==> config.mk <==
export PLATFORM = ihp-sg13g2
export DESIGN_NAME = f_to_d_queue_flat
export DESIGN_NICKNAME = d
export VERILOG_FILES = /design/src/rtl/f_to_d_queue_if.sv /design/src/rtl/f_to_d_queue.sv /design/src/flat_wrapper.sv
export SDC_FILE = /design/constraint.sdc
export NUM_CORES = 1
export LEC_CHECK = 0
export ABC_AREA = 1
export ABC_CLOCK_PERIOD_IN_PS = 2190
export BUFFER_PORTS_ARGS = -buffer_cell sg13g2_buf_1
export CAP_MARGIN = 5
export CELL_PAD_IN_SITES_DETAIL_PLACEMENT = 0
export CELL_PAD_IN_SITES_GLOBAL_PLACEMENT = 1
export CORE_MARGIN = 25
export CORE_UTILIZATION = 30
export DETAILED_ROUTE_END_ITERATION = 7
export PLACE_DENSITY_LB_ADDON = 0.1
export REMOVE_ABC_BUFFERS = 1
export SLEW_MARGIN = 20
export SYNTH_ARGS = -nofsm -noshare
export SYNTH_HDL_FRONTEND = slang
export SYNTH_SLANG_ARGS = --single-unit
==> constraint.sdc <==
create_clock -name clk -period 2.19 [get_ports clk]
set_clock_uncertainty 0.15 [all_clocks]
set_input_delay 0.3285 -clock clk [delete_from_list [all_inputs] [get_ports clk]]
set_output_delay 0.3285 -clock clk [all_outputs]
set_load 0.1 [all_outputs]
==> src/rtl/f_to_d_queue_if.sv <==
// Fetch->decode buffer bus: fetch-side handshake, decode-side stall/flush
// controls and the registered decode outputs, with one modport per side.
interface f_to_d_queue_if #(
  parameter int XLEN    = 32,
  parameter int PC_BITS = 5,
  parameter int DEPTH   = 4
);
  // Handshake: an instruction transfers on a rising clk edge where F_valid
  // and F_ready are both high. F_ready is combinational, never depends on
  // F_valid, and ignores any pop happening in the same cycle.
  logic                     F_valid;
  logic                     F_ready;
  logic [PC_BITS-1:0]       F_pc;
  logic [XLEN-1:0]          F_inst;
  logic                     F_BP_taken;
  logic                     stall_D;
  logic                     MEM_stall;
  logic                     flush;
  logic                     D_valid;
  logic [PC_BITS-1:0]       D_pc;
  logic [XLEN-1:0]          D_inst;
  logic                     D_BP_taken;
  logic [$clog2(DEPTH):0]   occupancy;

  modport master (
    output F_valid, F_pc, F_inst, F_BP_taken, stall_D, MEM_stall, flush,
    input  F_ready, D_valid, D_pc, D_inst, D_BP_taken, occupancy
  );

  modport slave (
    input  F_valid, F_pc, F_inst, F_BP_taken, stall_D, MEM_stall, flush,
    output F_ready, D_valid, D_pc, D_inst, D_BP_taken, occupancy
  );
endinterface

==> src/rtl/f_to_d_queue.sv <==
// Fetch->decode buffer: DEPTH-entry FIFO in front of a registered decode
// stage, with empty-FIFO bypass and a flush that discards all buffered fetches.
module f_to_d_queue #(
  parameter int              XLEN    = 32,
  parameter int              PC_BITS = 5,
  parameter int              DEPTH   = 4,
  parameter logic [XLEN-1:0] NOP     = XLEN'(32'h2000_0000)
) (
  input  logic clk,
  input  logic rst,
  f_to_d_queue_if.slave bus
);
  localparam int PW = $clog2(DEPTH);
  localparam int CW = PW + 1;

  typedef struct packed {
    logic [PC_BITS-1:0] pc;
    logic [XLEN-1:0]    inst;
    logic               bp;
  } entry_t;

  entry_t          mem_q [DEPTH];
  entry_t          mem_d [DEPTH];
  logic [PW-1:0]   wr_ptr_q, wr_ptr_d;
  logic [PW-1:0]   rd_ptr_q, rd_ptr_d;
  logic [CW-1:0]   count_q, count_d;
  entry_t          dreg_q, dreg_d;
  logic            d_valid_q, d_valid_d;

  logic            f_ready;
  logic            push;
  logic            advance;
  entry_t          f_entry;

  always_comb begin
    f_entry   = '{pc: bus.F_pc, inst: bus.F_inst, bp: bus.F_BP_taken};
    f_ready   = !rst && !bus.flush && (count_q < CW'(DEPTH));
    push      = bus.F_valid && f_ready;
    advance   = !bus.stall_D && !bus.MEM_stall;

    mem_d     = mem_q;
    wr_ptr_d  = wr_ptr_q;
    rd_ptr_d  = rd_ptr_q;
    count_d   = count_q;
    dreg_d    = dreg_q;
    d_valid_d = d_valid_q;

    if (bus.flush) begin
      // D_pc deliberately keeps its last value; only the live bits are killed.
      wr_ptr_d    = '0;
      rd_ptr_d    = '0;
      count_d     = '0;
      d_valid_d   = 1'b0;
      dreg_d.inst = NOP;
      dreg_d.bp   = 1'b0;
    end else if (advance) begin
      if (count_q != '0) begin
        dreg_d    = mem_q[rd_ptr_q];
        d_valid_d = 1'b1;
        rd_ptr_d  = rd_ptr_q + 1'b1;
        if (push) begin
          mem_d[wr_ptr_q] = f_entry;
          wr_ptr_d        = wr_ptr_q + 1'b1;
        end else begin
          count_d = count_q - 1'b1;
        end
      end else if (push) begin
        // Empty FIFO: behave exactly like a plain pipeline register.
        dreg_d    = f_entry;
        d_valid_d = 1'b1;
      end else begin
        d_valid_d   = 1'b0;
        dreg_d.inst = NOP;
        dreg_d.bp   = 1'b0;
      end
    end else if (push) begin
      mem_d[wr_ptr_q] = f_entry;
      wr_ptr_d        = wr_ptr_q + 1'b1;
      count_d         = count_q + 1'b1;
    end
  end

  always_ff @(posedge clk) begin
    if (rst) begin
      wr_ptr_q  <= '0;
      rd_ptr_q  <= '0;
      count_q   <= '0;
      d_valid_q <= 1'b0;
      dreg_q    <= '{pc: '0, inst: NOP, bp: 1'b0};
    end else begin
      wr_ptr_q  <= wr_ptr_d;
      rd_ptr_q  <= rd_ptr_d;
      count_q   <= count_d;
      d_valid_q <= d_valid_d;
      dreg_q    <= dreg_d;
    end
  end

  // Storage needs no reset: entries are only read when count says they are live.
  always_ff @(posedge clk) begin
    mem_q <= mem_d;
  end

  assign bus.F_ready    = f_ready;
  assign bus.D_valid    = d_valid_q;
  assign bus.D_pc       = dreg_q.pc;
  assign bus.D_inst     = dreg_q.inst;
  assign bus.D_BP_taken = dreg_q.bp;
  assign bus.occupancy  = count_q;
endmodule

==> src/flat_wrapper.sv <==
// flat-port wrapper written by rule: the top's interface ports become plain ports
module f_to_d_queue_flat 
#(
  parameter int              XLEN    = 32,
  parameter int              PC_BITS = 5,
  parameter int              DEPTH   = 4,
  parameter logic [XLEN-1:0] NOP     = XLEN'(32'h2000_0000)
)
  (clk, rst, bus_F_valid, bus_F_pc, bus_F_inst, bus_F_BP_taken, bus_stall_D, bus_MEM_stall, bus_flush, bus_F_ready, bus_D_valid, bus_D_pc, bus_D_inst, bus_D_BP_taken, bus_occupancy);
  f_to_d_queue_if #(.XLEN(XLEN), .PC_BITS(PC_BITS), .DEPTH(DEPTH)) bus_i ();
  input  logic clk;
  input  logic rst;
  input wire logic [$bits(bus_i.F_valid)-1:0] bus_F_valid;
  input wire logic [$bits(bus_i.F_pc)-1:0] bus_F_pc;
  input wire logic [$bits(bus_i.F_inst)-1:0] bus_F_inst;
  input wire logic [$bits(bus_i.F_BP_taken)-1:0] bus_F_BP_taken;
  input wire logic [$bits(bus_i.stall_D)-1:0] bus_stall_D;
  input wire logic [$bits(bus_i.MEM_stall)-1:0] bus_MEM_stall;
  input wire logic [$bits(bus_i.flush)-1:0] bus_flush;
  output wire logic [$bits(bus_i.F_ready)-1:0] bus_F_ready;
  output wire logic [$bits(bus_i.D_valid)-1:0] bus_D_valid;
  output wire logic [$bits(bus_i.D_pc)-1:0] bus_D_pc;
  output wire logic [$bits(bus_i.D_inst)-1:0] bus_D_inst;
  output wire logic [$bits(bus_i.D_BP_taken)-1:0] bus_D_BP_taken;
  output wire logic [$bits(bus_i.occupancy)-1:0] bus_occupancy;
  assign bus_i.F_valid = bus_F_valid;
  assign bus_i.F_pc = bus_F_pc;
  assign bus_i.F_inst = bus_F_inst;
  assign bus_i.F_BP_taken = bus_F_BP_taken;
  assign bus_i.stall_D = bus_stall_D;
  assign bus_i.MEM_stall = bus_MEM_stall;
  assign bus_i.flush = bus_flush;
  assign bus_F_ready = bus_i.F_ready;
  assign bus_D_valid = bus_i.D_valid;
  assign bus_D_pc = bus_i.D_pc;
  assign bus_D_inst = bus_i.D_inst;
  assign bus_D_BP_taken = bus_i.D_BP_taken;
  assign bus_occupancy = bus_i.occupancy;
  f_to_d_queue #(.XLEN(XLEN), .PC_BITS(PC_BITS), .DEPTH(DEPTH), .NOP(NOP)) u_core (.clk(clk), .rst(rst), .bus(bus_i));
endmodule
* After elaboration in Yosys (flattened, before gate mapping)
Cells that the tools add are included.
** Cells by class
- Bitwise gates (word level) :: 3
- $lt $le $gt $ge :: 4
- Reductions and logical operators :: 17
- Shift operators :: 0
- $add $sub $neg :: 4
- Mux-type cells :: 21
- Equal/unequal tests :: 2
- Divide/modulo/power cells :: 0
- Multipliers :: 0
** Operator list (number)
- $mux 152 :: 3
- $bwmux 152 :: 1
- $mux 38 :: 4
- $bmux 38 s2 :: 1
- $demux 38 s2 :: 1
- $mux 33 :: 1
- $mux 3 :: 4
- $ge 3x3->1 const B :: 2
- $mux 2 :: 3
- $not 2->3 :: 2
- $reduce_and 3->1 :: 2
- $logic_and 1x1->1 :: 5
- $mux 5 :: 1
- $add 2x1->2 const B :: 2
- $logic_not 1->1 :: 4
- $ne 2x2->1 const B :: 2
- $reduce_and 2->1 :: 2
- $reduce_bool 2->1 :: 2
- $add 3x1->3 const B :: 1
- $lt 3x1->1 const B :: 1
- $lt 3x3->1 const B :: 1
- $reduce_bool 3->1 :: 1
- $sub 3x1->3 const B :: 1
- $mux 1 :: 2
- 2 further kinds :: 2
** Word-level totals
- Logic and storage cells :: 70
- Latch bits :: 0
- Bits in writable memories :: 0
- Bits of input ports :: 44
- Register bits :: 198
- Memories :: 0
- Bits in read-only memories :: 0

* Logic depth before layout (Yosys ltp)
Gate-level depths: netlist of run 1.
- Depth in word-level cells :: 9
- Depth in mapped cells :: 10

* Worst setup path before layout of run 1
Ideal clock, no wire load.
- Path type :: register to register
- From :: register u_core.count_q[2], in the netlist u_core.bus.occupancy[2]
- To :: register u_core.dreg_q (netlist bit u_core.bus.D_inst[29])
- Cell stages (with the launch flop) :: 5
- Data arrival time :: 1488 ps
- Path buffers :: 0
- Clock period less this slack :: 1759 ps
- Path slack :: 431 ps
- Cell sequence :: dfrbpq_1 nor2_1 nand4_1 nand3_1 nand2_1
** On the way
- Cells in the longest elaborated chain, start to end :: 5
- Elaborated cells between the ends (all ways) :: 6
** RTL lines
- start, declared :: line f_to_d_queue.sv:26 : logic [CW-1:0] count_q, count_d;
- start signal, assigned :: line f_to_d_queue.sv:93 : count_q <= count_d;
- $lt 3x3->1 :: line f_to_d_queue.sv:37 : f_ready = !rst && !bus.flush && (count_q < CW'(DEPTH));
- $logic_and 1x1->1 :: line f_to_d_queue.sv:37
- net bus_F_ready :: line flat_wrapper.sv:20 : output wire logic [$bits(bus_i.F_ready)-1:0] bus_F_ready;
- $logic_and 1x1->1 :: line f_to_d_queue.sv:38 : push = bus.F_valid && f_ready;
- $mux 33 :: line f_to_d_queue.sv:67 : end else if (push) begin
- $mux 38 :: line f_to_d_queue.sv:57 : if (count_q != '0) begin
- end signal, assigned :: line f_to_d_queue.sv:89 : dreg_q <= '{pc: '0, inst: NOP, bp: 1'b0};
- end signal, assigned :: line f_to_d_queue.sv:95 : dreg_q <= dreg_d;
- end, declared :: line f_to_d_queue.sv:27 : entry_t dreg_q, dreg_d;
The timed path passes the listed nets, and every way through them passes these cells.
A chain may end at the register's enable or synchronous reset.

* Final worst setup path of run 1
- From :: register u_core.count_q[2], in the netlist u_core.bus.occupancy[2]
- To :: register u_core.mem_q[21] (netlist name)
** On the way
- Cells in the longest elaborated chain, start to end :: 6
- Elaborated cells between the ends (all ways) :: 9
** RTL lines
- $lt 3x3->1 :: line f_to_d_queue.sv:37
- $logic_and 1x1->1 :: line f_to_d_queue.sv:37
- $logic_and 1x1->1 :: line f_to_d_queue.sv:38
- $mux 152 (3 in series)
- end signal, assigned :: line f_to_d_queue.sv:101 : mem_q <= mem_d;
- end, declared :: line f_to_d_queue.sv:22 : entry_t mem_q [DEPTH];
Several ways; a longest one is shown, not always the timed one. The select of a mux whose other input is x is not followed.

==> results of run 1 <==
synth_stat cells (all sizes together):
library cell,instances
nand2b,21
xnor2,1
o21ai,153
tiehi,1
nand2,412
nand3,113
dfrbpq,198
a21oi,7
inv,87
nor2,82
nor3,3
nand4,2
nor2b,2
nor4,32
buf,86
power groups by stage:
stage                     Clock, mW  Sequential, mW  Combinational, mW
after floorplan                   0            5.27              0.288
after global placement            0            5.27              0.434
after detailed placement          0            5.27              0.436
after CTS                      3.40            5.22              0.438
after global routing           3.57            5.23              0.507
final                          3.31            5.22              0.434
cell type report:
| type | instances | share of cell area |
|---|---|---|
| repair buffers | 210 | 0.0753 |
| clock buffers | 49 | 0.0701 |
| inverters | 87 | 0.0222 |
| flip-flops and latches | 198 | 0.452 |
| tie cells | 198 | 0.0670 |
| multi-input cells | 828 | 0.312 |
| clock inverters | 6 | 0.00152 |
sequential cells by signal (all words and copies together), names as in the netlist:
signal	count
u_core.bus.D_BP_taken	1
u_core.bus.D_inst	32
u_core.bus.D_pc	5
u_core.bus.D_valid	1
u_core.bus.occupancy	3
u_core.mem_q	152
u_core.rd_ptr_q	2
u_core.wr_ptr_q	2
through the flow:
| step | hold WS [ns] | area [µm²] | std cells |
|---|---|---|---|
| after floorplan | 0.116 | 18300 | 1311 |
| after global placement | 0.126 | 19900 | 1521 |
| after detailed placement | 0.129 | 19900 | 1521 |
| after CTS | 0.0342 | 21500 | 1576 |
| after global routing | 0.0411 | 21500 | 1576 |
| final | 0.0584 | 21500 | 1576 |
final timing paths:
| kind | depth (start not counted) | from | endpoint | slack, ns |
|---|---|---|---|---|
| worst min-delay path | 3 | bus_F_inst[11] | u_core.mem_q[88]$_DFFE_PP_ | 0.06 |
| worst max register to register | 7 | u_core.bus.occupancy[2]$_SDFFE_PP0P_ | u_core.mem_q[21]$_DFFE_PP_ | 0.40 |
| worst max-delay path | 7 | u_core.bus.occupancy[2]$_SDFFE_PP0P_ | u_core.mem_q[21]$_DFFE_PP_ | 0.40 |
| worst min register to register | 2 | u_core.mem_q[69]$_DFFE_PP_ | u_core.mem_q[69]$_DFFE_PP_ | 0.14 |
worst register-to-register path, stage by stage, from the launching register on:
cell and delay, ns:
dfrbpq_1 0.23, inv_1 0.12, nand3_1 0.19, nor2b_2 0.17, nand3_1 0.28, buf_1 0.23, buf_1 0.18, o21ai_1 0.10
metal layers:
metal | routed length [µm] | track usage
Metal2 | 20400 | 0.141
Metal3 | 18100 | 0.105
Metal4 | 462 | 0
Metal5 | 0 | 0
cells by family after synthesis:
family / share of synthesized area
AO/OA/AOI/OAI: 0.0812
XOR/XNOR: 0.000812
buffers and inverters: 0.0826
flip-flops: 0.543
other: 0.000406
AND/OR/NAND/NOR: 0.292
cells in the final DEF, fill, tap and decap left out, drive strengths merged:
master / instances
xnor2: 1
dfrbpq: 198
nor2: 82
a21oi: 7
o21ai: 153
nand2: 412
nor4: 32
buf: 259
tiehi: 198
nand4: 2
nand3: 113
nor3: 3
nand2b: 21
nor2b: 2
inv: 93
==> metrics.csv, run 1 <==
metric;value;unit
number of hold buffers added after CTS;0;
number of buffers on the longest clock path;3;
clock-pin slew on the worst setup and hold paths;0.03;ns
die outline width;294;µm
Int Pwr;7.48;mW
combinational group share of total power;0.048;
final period demand of the worst path;1.79;ns
portion of the post-synthesis area used by sequential elements;0.543;
Resized Gates After CTS;0;
tap cells;0;
post-synthesis instance area;17900;µm²
num ports;87;
number of distinct standard cells referenced by the synthesized netlist;21;
CTS Root Cell;buf_8;
clock tree from TritonCTS;built;
Global Route Usage Sum;0.0606;
multi-input logic area;6690;µm²
max-cap viol count;0;
Final Max Slew Viols;0;
required time of the critical path;2.29;ns
cell accounting for the most synthesized area;dfrbpq_1;
status;finished, violations left;
Fillers;3954;
Setup TNS;0;ns
fmax;558;MHz
DIE AREA;86500;µm²
final worst path period share;0.818;
crit path cell chain;inv_1, nand3_1, nor2b_2, nand3_1, buf_1, buf_1, o21ai_1;
number of buffers inserted to repair setup after CTS;0;
switching power as a share of total power;0.166;
unrepaired setup endpoints after global routing;false;
top cell type's share of synthesized area;0.543;
nature of the critical path startpoint;flip-flop;
Max-slew headroom;0.815;
initial drt markers;280;
switching pwr;1.49;mW
grt ovf;0;
pins over their fanout limit;1;
violations in the final reports;max-fanout violations;
area inside the core boundary;58900;µm²
Vert. Die Dim;294;µm
initial antenna violation count;0;
number of warning messages in the yosys log;1;
kind of cell adding the most delay to the critical path;simple AND/OR/NAND/NOR gates;
Least-Margin Pin Slew;0.463;ns
Tot Pwr;8.97;mW
Util after Layout;0.364;
worst-case setup margin in the final layout;0.398;ns
worst voltage drop across the vdd grid;0.0156;V
number of H-tree levels;5;
cell leakage power;2390;nW
type of the worst setup path;reg2reg;
gpl congestion;0.495;
Buf/Inv on CP;3;
power per standard cell area;418;nW/µm²
number of sinks driven by the clock tree;198;
Detailed Place HPWL;30000;µm
leading cell types by total area after synthesis;dfrbpq_1 (54%), nand2_1 (17%), o21ai_1 (7.8%);
wire length of the first global-routing pass;59400;µm
row count;64;
Setup Viol. Count Final;0;
type of the worst min-delay path;in2reg;
number of instances in the synthesized netlist;1200;
Synth Register Bits;198;
Crit path arrival time;1.89;ns
Routed wire per std cell;24.7;µm
kind of end point of the critical path;flip-flop;
Nets;1616;
clock latency reported for the late side of the worst-skew pair;0.38;ns
via count normalized by instance count;5.19;
fraction of layout cells with a size suffix above 1;0.0457;
effective utilization at floorplan;0.304;
final antenna-violating net count;0;
Antenna Cells;0;
number of vias after detailed routing;8179;
clock network fraction of design power;0.369;
post-synthesis average cell area;14.9;µm²
crit-path max FO;8;
slowest stage cell, crit path;nand3_1;
layout overhead on the synthesized area;20.0;%
largest incremental delay on the critical path;0.28;ns
vias in the first global route;8645;
Flop pwr share;0.582;
register area;9700;µm²
Routed Wire Length;39000;µm
largest net degree at the start of global routing;17;
number of design rule violations left after detail routing;0;
Final Hold Violating Endpoints;0;
number of buffers created by CTS;49;
Setup WS pre-CTS;0.139;ns
port buffer count;86;
router iterations before antenna repair;4;
Note: power is estimated with default switching activity, not from simulation.
==> inputs of run 2 (changes only) <==
- ABC_CLOCK_PERIOD_IN_PS: 2190 -> 1600
- clock period: 2.19 -> 1.6 ns (I/O delays scaled with it)
==> metrics.csv, run 2 (synthesis gave the netlist of run 1 again) <==
metric;value;unit;change
Routed Wire Length;39200;µm;was 39000 µm
Nets;1683;;was 1616
type of the worst setup path;reg2reg;;unchanged
violations in the final reports;max-fanout violations;;unchanged
number of sinks driven by the clock tree;198;;unchanged
multi-input logic area;6700;µm²;was 6690 µm²
fraction of layout cells with a size suffix above 1;0.0572;;was 0.0457
initial drt markers;275;;was 280
Metal3 wirelength from detailed routing;18100;µm;about the same
port buffer count;86;;unchanged
Setup TNS;0;ns;unchanged
via count normalized by instance count;5.10;;was 5.19
Util after Layout;0.380;;was 0.364
router iterations before antenna repair;5;;was 4
number of H-tree levels;5;;unchanged
layout overhead on the synthesized area;25.3;%;was 20.0%
Global Route Usage Sum;0.0608;;was 0.0606
grt ovf;0;;unchanged
combinational group share of total power;0.054;;was 0.048
final period demand of the worst path;1.48;ns;was 1.79 ns
highest signal layer in the routed design;Metal4;;unchanged
type of the worst min-delay path;in2reg;;unchanged
CTS Root Cell;buf_8;;unchanged
Routed wire per std cell;23.8;µm;was 24.7 µm
top library cells by usage in the layout, fill and taps aside;nand2_1 (412), buf_1 (200), dfrbpq_1 (198), tiehi (198), o21ai_1 (153);;was nand2_1 (412), dfrbpq_1 (198), tiehi (198)
tap cells;0;;unchanged
final antenna-violating net count;0;;unchanged
DIE AREA;86500;µm²;unchanged
gpl congestion;0.493;;was 0.495
vias in the first global route;8964;;was 8645
cell leakage power;2350;nW;was 2390 nW
Tot Pwr;12.4;mW;was 8.97 mW
switching power as a share of total power;0.168;;was 0.166
effective utilization at floorplan;0.304;;unchanged
nature of the critical path startpoint;flip-flop;;unchanged
Final Max Slew Viols;0;;unchanged
routed length on Metal4;228;µm;was 462 µm
die outline width;294;µm;unchanged
largest incremental delay on the critical path;0.25;ns;was 0.28 ns
status;finished, violations left;;unchanged
worst slack on hold paths;0.0160;ns;was 0.0584 ns
register area;9700;µm²;unchanged
clock-pin slew on the worst setup and hold paths;0.03;ns;about the same
Detailed Place HPWL;29800;µm;was 30000 µm
Int Pwr;10.3;mW;was 7.48 mW
crit-path max FO;8;;unchanged
area inside the core boundary;58900;µm²;unchanged
num ports;87;;unchanged
Antenna Cells;0;;unchanged
post-route cell area;22400;µm²;was 21500 µm²
largest net degree at the start of global routing;17;;unchanged
Crit path arrival time;1.57;ns;was 1.89 ns
register bank with the most flops;u_core.mem_q;;unchanged
worst voltage drop across the vdd grid;0.0242;V;was 0.0156 V
number of buffers created by CTS;49;;unchanged
row count;64;;unchanged
Top cell by count, worst path;buf_1;;
clock latency reported for the late side of the worst-skew pair;0.37;ns;was 0.38 ns
Least-Margin Pin Slew;0.452;ns;was 0.463 ns
slowest stage cell, crit path;dfrbpq_1;;was nand3_1
crit path cell chain;nor2_2, nand2_1, nor2b_2, nand3_1, buf_1, buf_2, buf_1, o21ai_1;;was inv_1, nand3_1, nor2b_2, nand3_1, buf_1, buf_1, o21ai_1
number of buffers on the longest clock path;3;;unchanged
power per standard cell area;553;nW/µm²;was 418 nW/µm²
clock tree from TritonCTS;built;;unchanged
most common cell after layout, fill and taps aside;nand2_1;;unchanged
post-detailed-placement cell area;20200;µm²;was 19900 µm²
initial antenna violation count;0;;unchanged
sum of routed wire segments on Metal2;20800;µm;was 20400 µm
clock network fraction of design power;0.369;;about the same
wire length of the first global-routing pass;60400;µm;was 59400 µm
pins over their fanout limit;1;;unchanged
max-cap viol count;0;;unchanged
Max-slew headroom;0.820;;was 0.815
Setup Viol. Count Final;0;;unchanged
Flop pwr share;0.577;;was 0.582
kind of end point of the critical path;flip-flop;;unchanged
Vert. Die Dim;294;µm;unchanged
required time of the critical path;1.69;ns;was 2.29 ns
flip-flop count of the largest register, all copies and words added;152;;unchanged
switching pwr;2.08;mW;was 1.49 mW
Fillers;3884;;was 3954
fmax;677;MHz;was 558 MHz
number of design rule violations left after detail routing;0;;unchanged
final worst path period share;0.923;;was 0.818
number of vias after detailed routing;8376;;was 8179
Final Hold Violating Endpoints;0;;unchanged
run 2: changes by cell type in the layout (fill, tap and decap cells not counted), sizes merged:
cell,delta
dlygate4sd3,+37
buf,+30
run 2: final cells by class:
type                    instances  share of cell area
clock inverters                 6             0.00146
repair buffers                277               0.114
tie cells                     198              0.0642
clock buffers                  49              0.0672
inverters                      87              0.0212
multi-input cells             828               0.299
flip-flops and latches        198               0.433
run 2: final timing paths:
| path | slack, ns | from | to | cells past startpoint |
|---|---|---|---|---|
| max | 0.12 | u_core.bus.occupancy[1]$_SDFFE_PP0P_ | u_core.mem_q[27]$_DFFE_PP_ | 8 |
| min | 0.02 | bus_F_inst[2] | u_core.mem_q[41]$_DFFE_PP_ | 3 |
| max reg2reg | 0.12 | u_core.bus.occupancy[1]$_SDFFE_PP0P_ | u_core.mem_q[27]$_DFFE_PP_ | 8 |
| min reg2reg | 0.14 | u_core.mem_q[65]$_DFFE_PP_ | u_core.mem_q[65]$_DFFE_PP_ | 2 |
run 2: worst max-delay path, delay by kind of cell, from the launching register on:
kind / cells / cell delay, ns
simple gates: 4 / 0.46
buf+inv: 3 / 0.37
flops: 1 / 0.25
compound gates: 1 / 0.11
run 2: what timing repair did:
item	4_1_cts	5_1_grt
endpoints found under the hold margin	134	2
setup buffers	0	3
resized for setup	0	7
hold buffers	36	1
endpoints found under the setup margin	0	59
run 2: per-stage QoR:
stage | setup WS, ns | instances
2_1_floorplan | -2.00 | 1311
3_5_place_dp | -0.0224 | 1548
6_report | 0.123 | 1643
4_1_cts | 0.0195 | 1639
5_1_grt | -0.00620 | 1643
3_3_place_gp | 0.0313 | 1548
run 2: power by group through the flow:
stage	logic [mW]	registers, mW	clock network [mW]
3_5_place_dp	0.610	7.21	0
6_report	0.663	7.14	4.57
5_1_grt	0.768	7.16	4.91
3_3_place_gp	0.608	7.20	0
4_1_cts	0.667	7.14	4.68
2_1_floorplan	0.394	7.21	0
run 2: routing by layer:
| metal | track usage | vias to the layer above |
|---|---|---|
| Metal1 | - | 4688 |
| Metal2 | 0.141 | 3659 |
| Metal3 | 0.105 | 29 |
| Metal4 | 0.000301 | 0 |
| Metal5 | 0 | - |
==> inputs of run 3 (changes only) <==
- BUFFER_PORTS_ARGS: -buffer_cell sg13g2_buf_1 -> -buffer_cell sg13g2_buf_2
- CORE_UTILIZATION: 30 -> 43
==> metrics.csv, run 3 (synthesis gave the netlist of run 1 again) <==
metric;value;unit;change
Detailed Place HPWL;27400;µm;was 29800 µm
via count normalized by instance count;5.16;;was 5.10
routed length on Metal4;407;µm;was 228 µm
worst-case setup margin in the final layout;0.146;ns;was 0.123 ns
Tot Pwr;12.3;mW;was 12.4 mW
vias in the first global route;8855;;was 8964
clock-pin slew on the worst setup and hold paths;0.03;ns;about the same
layout overhead on the synthesized area;27.0;%;was 25.3%
switching power as a share of total power;0.164;;was 0.168
Nets;1686;;was 1683
clock network fraction of design power;0.365;;was 0.369
Int Pwr;10.3;mW;about the same
nature of the critical path startpoint;flip-flop;;unchanged
Final Hold Violating Endpoints;0;;unchanged
Setup TNS;0;ns;unchanged
die outline width;254;µm;was 294 µm
Least-Margin Pin Slew;0.261;ns;was 0.452 ns
kind of end point of the critical path;flip-flop;;unchanged
number of buffers on the longest clock path;3;;unchanged
Global Route Usage Sum;0.0748;;was 0.0608
Routed Wire Length;36200;µm;was 39200 µm
num ports;87;;unchanged
Final Max Slew Viols;0;;unchanged
final antenna-violating net count;0;;unchanged
number of vias after detailed routing;8495;;was 8376
Setup WS pre-CTS;0.0265;ns;was -0.0224 ns
tap cells;0;;unchanged
number of buffers created by CTS;49;;unchanged
pins over their fanout limit;1;;unchanged
sum of routed wire segments on Metal2;19500;µm;was 20800 µm
worst voltage drop across the vdd grid;0.0178;V;was 0.0242 V
Routed wire per std cell;22.0;µm;was 23.8 µm
power per standard cell area;543;nW/µm²;was 553 nW/µm²
Max-slew headroom;0.896;;was 0.820
final worst path period share;0.909;;was 0.923
gpl congestion;0.500;;was 0.493
initial antenna violation count;0;;unchanged
flip-flop count of the largest register, all copies and words added;152;;unchanged
number of H-tree levels;5;;unchanged
router iterations before antenna repair;4;;was 5
top library cells by usage in the layout, fill and taps aside;nand2_1 (412), dfrbpq_1 (198), tiehi (198);;was nand2_1 (412), buf_1 (200), dfrbpq_1 (198), tiehi (198), o21ai_1 (153)
largest incremental delay on the critical path;0.22;ns;was 0.25 ns
number of design rule violations left after detail routing;0;;unchanged
Setup Viol. Count Final;0;;unchanged
most common cell after layout, fill and taps aside;nand2_1;;unchanged
Crit path arrival time;1.55;ns;was 1.57 ns
status;finished, violations left;;unchanged
Vert. Die Dim;254;µm;was 294 µm
wire length of the first global-routing pass;56800;µm;was 60400 µm
type of the worst min-delay path;in2reg;;unchanged
area inside the core boundary;40700;µm²;was 58900 µm²
crit-path max FO;8;;unchanged
initial drt markers;354;;was 275
Metal3 wirelength from detailed routing;16300;µm;was 18100 µm
register bank with the most flops;u_core.mem_q;;unchanged
Cell Count Post-Placement;1547;;was 1548
port buffer count;86;;unchanged
unrepaired setup endpoints after global routing;false;;
largest net degree at the start of global routing;17;;unchanged
clock latency reported for the late side of the worst-skew pair;0.37;ns;about the same
grt ovf;0;;unchanged
switching pwr;2.02;mW;was 2.08 mW
CTS Root Cell;buf_8;;unchanged
max-cap viol count;0;;unchanged
required time of the critical path;1.69;ns;about the same
violations in the final reports;max-fanout violations;;unchanged
type of the worst setup path;reg2reg;;unchanged
number of standard cells in the layout, taps in and fillers out;1646;;was 1643
clock tree from TritonCTS;built;;unchanged
number of sinks driven by the clock tree;198;;unchanged
fraction of layout cells with a size suffix above 1;0.112;;was 0.0572
DIE AREA;64500;µm²;was 86500 µm²
combinational group share of total power;0.055;;was 0.054
final period demand of the worst path;1.45;ns;was 1.48 ns
Flop pwr share;0.579;;was 0.577
slowest stage cell, crit path;dfrbpq_1;;unchanged
effective utilization at floorplan;0.439;;was 0.304
Antenna Cells;0;;unchanged
fmax;688;MHz;was 677 MHz
cell leakage power;1220;nW;was 2350 nW
crit path cell chain;nor2_1, nand2_1, nor2b_2, nand3_1, buf_8, buf_2, buf_1, o21ai_1;;was nor2_2, nand2_1, nor2b_2, nand3_1, buf_1, buf_2, buf_1, o21ai_1
row count;53;;was 64
run 3: changes by cell type in the layout (fill, tap and decap cells not counted), moves of 2 or more:
| cell | before | now |
|---|---|---|
| dlygate4sd3_1 | 37 | 39 |
| buf_1 | 200 | 110 |
| buf_4 | 14 | 6 |
| buf_8 | 37 | 45 |
| buf_2 | 22 | 112 |
run 3: per-stage QoR:
stage | util | instance area (µm²) | hold slack, ns
2_1_floorplan | - | 18300 | 0.116
3_3_place_gp | 0.503 | 20500 | 0.125
3_5_place_dp | 0.503 | 20500 | 0.129
4_1_cts | 0.557 | 22600 | 0.00992
5_1_grt | 0.558 | 22700 | 0.0146
6_report | 0.558 | 22700 | 0.0232
run 3: critical path, delay by kind of cell, from the launching register on:
| family | cells | cell delay, ns |
|---|---|---|
| AO/OA/AOI/OAI | 1 | 0.11 |
| buffers and inverters | 3 | 0.36 |
| flip-flops | 1 | 0.22 |
| AND/OR/NAND/NOR | 4 | 0.46 |
run 3: final cells by class:
class                           count  area [µm²]
Clock buffer                       49        1500
Clock inverter                      6        32.7
Fill cell                        2386       18000
Inverter                           87         477
Multi-Input combinational cell    828        6690
Sequential cell                   198        9700
Tie cell                          198        1440
Timing Repair Buffer              280        2870
run 3: timing repair:
action | in CTS | in global routing
gates resized for setup | 0 | 9
endpoints found under the hold margin | 144 | 0
hold buffers | 39 | 0
setup buffers | 0 | 5
setup endpoints to repair | 0 | 89
run 3: worst paths after layout:
path                                   startpoint                           to  slack [ns]  cells after the start
min reg2reg           u_core.mem_q[103]$_DFFE_PP_  u_core.mem_q[103]$_DFFE_PP_        0.13                      2
max reg2reg  u_core.bus.occupancy[0]$_SDFFE_PP0P_   u_core.mem_q[49]$_DFFE_PP_        0.15                      8
max          u_core.bus.occupancy[0]$_SDFFE_PP0P_   u_core.mem_q[49]$_DFFE_PP_        0.15                      8
min                                bus_F_inst[29]   u_core.mem_q[68]$_DFFE_PP_        0.02                      3
run 3: routing by layer:
| layer | vias up | global-route usage | part of all wire |
|---|---|---|---|
| Metal1 | 4693 | - | - |
| Metal2 | 3718 | 0.182 | 0.54 |
| Metal3 | 84 | 0.123 | 0.45 |
| Metal4 | 0 | 0.000869 | 0.011 |
| Metal5 | - | 0 | 0 |
run 3: power groups by stage:
stage	clock (mW)	sequential, mW	combinational (mW)
after floorplan	0	7.21	0.394
after global placement	0	7.20	0.610
after detailed placement	0	7.21	0.618
after CTS	4.57	7.14	0.679
after global routing	4.77	7.16	0.782
final	4.51	7.14	0.681
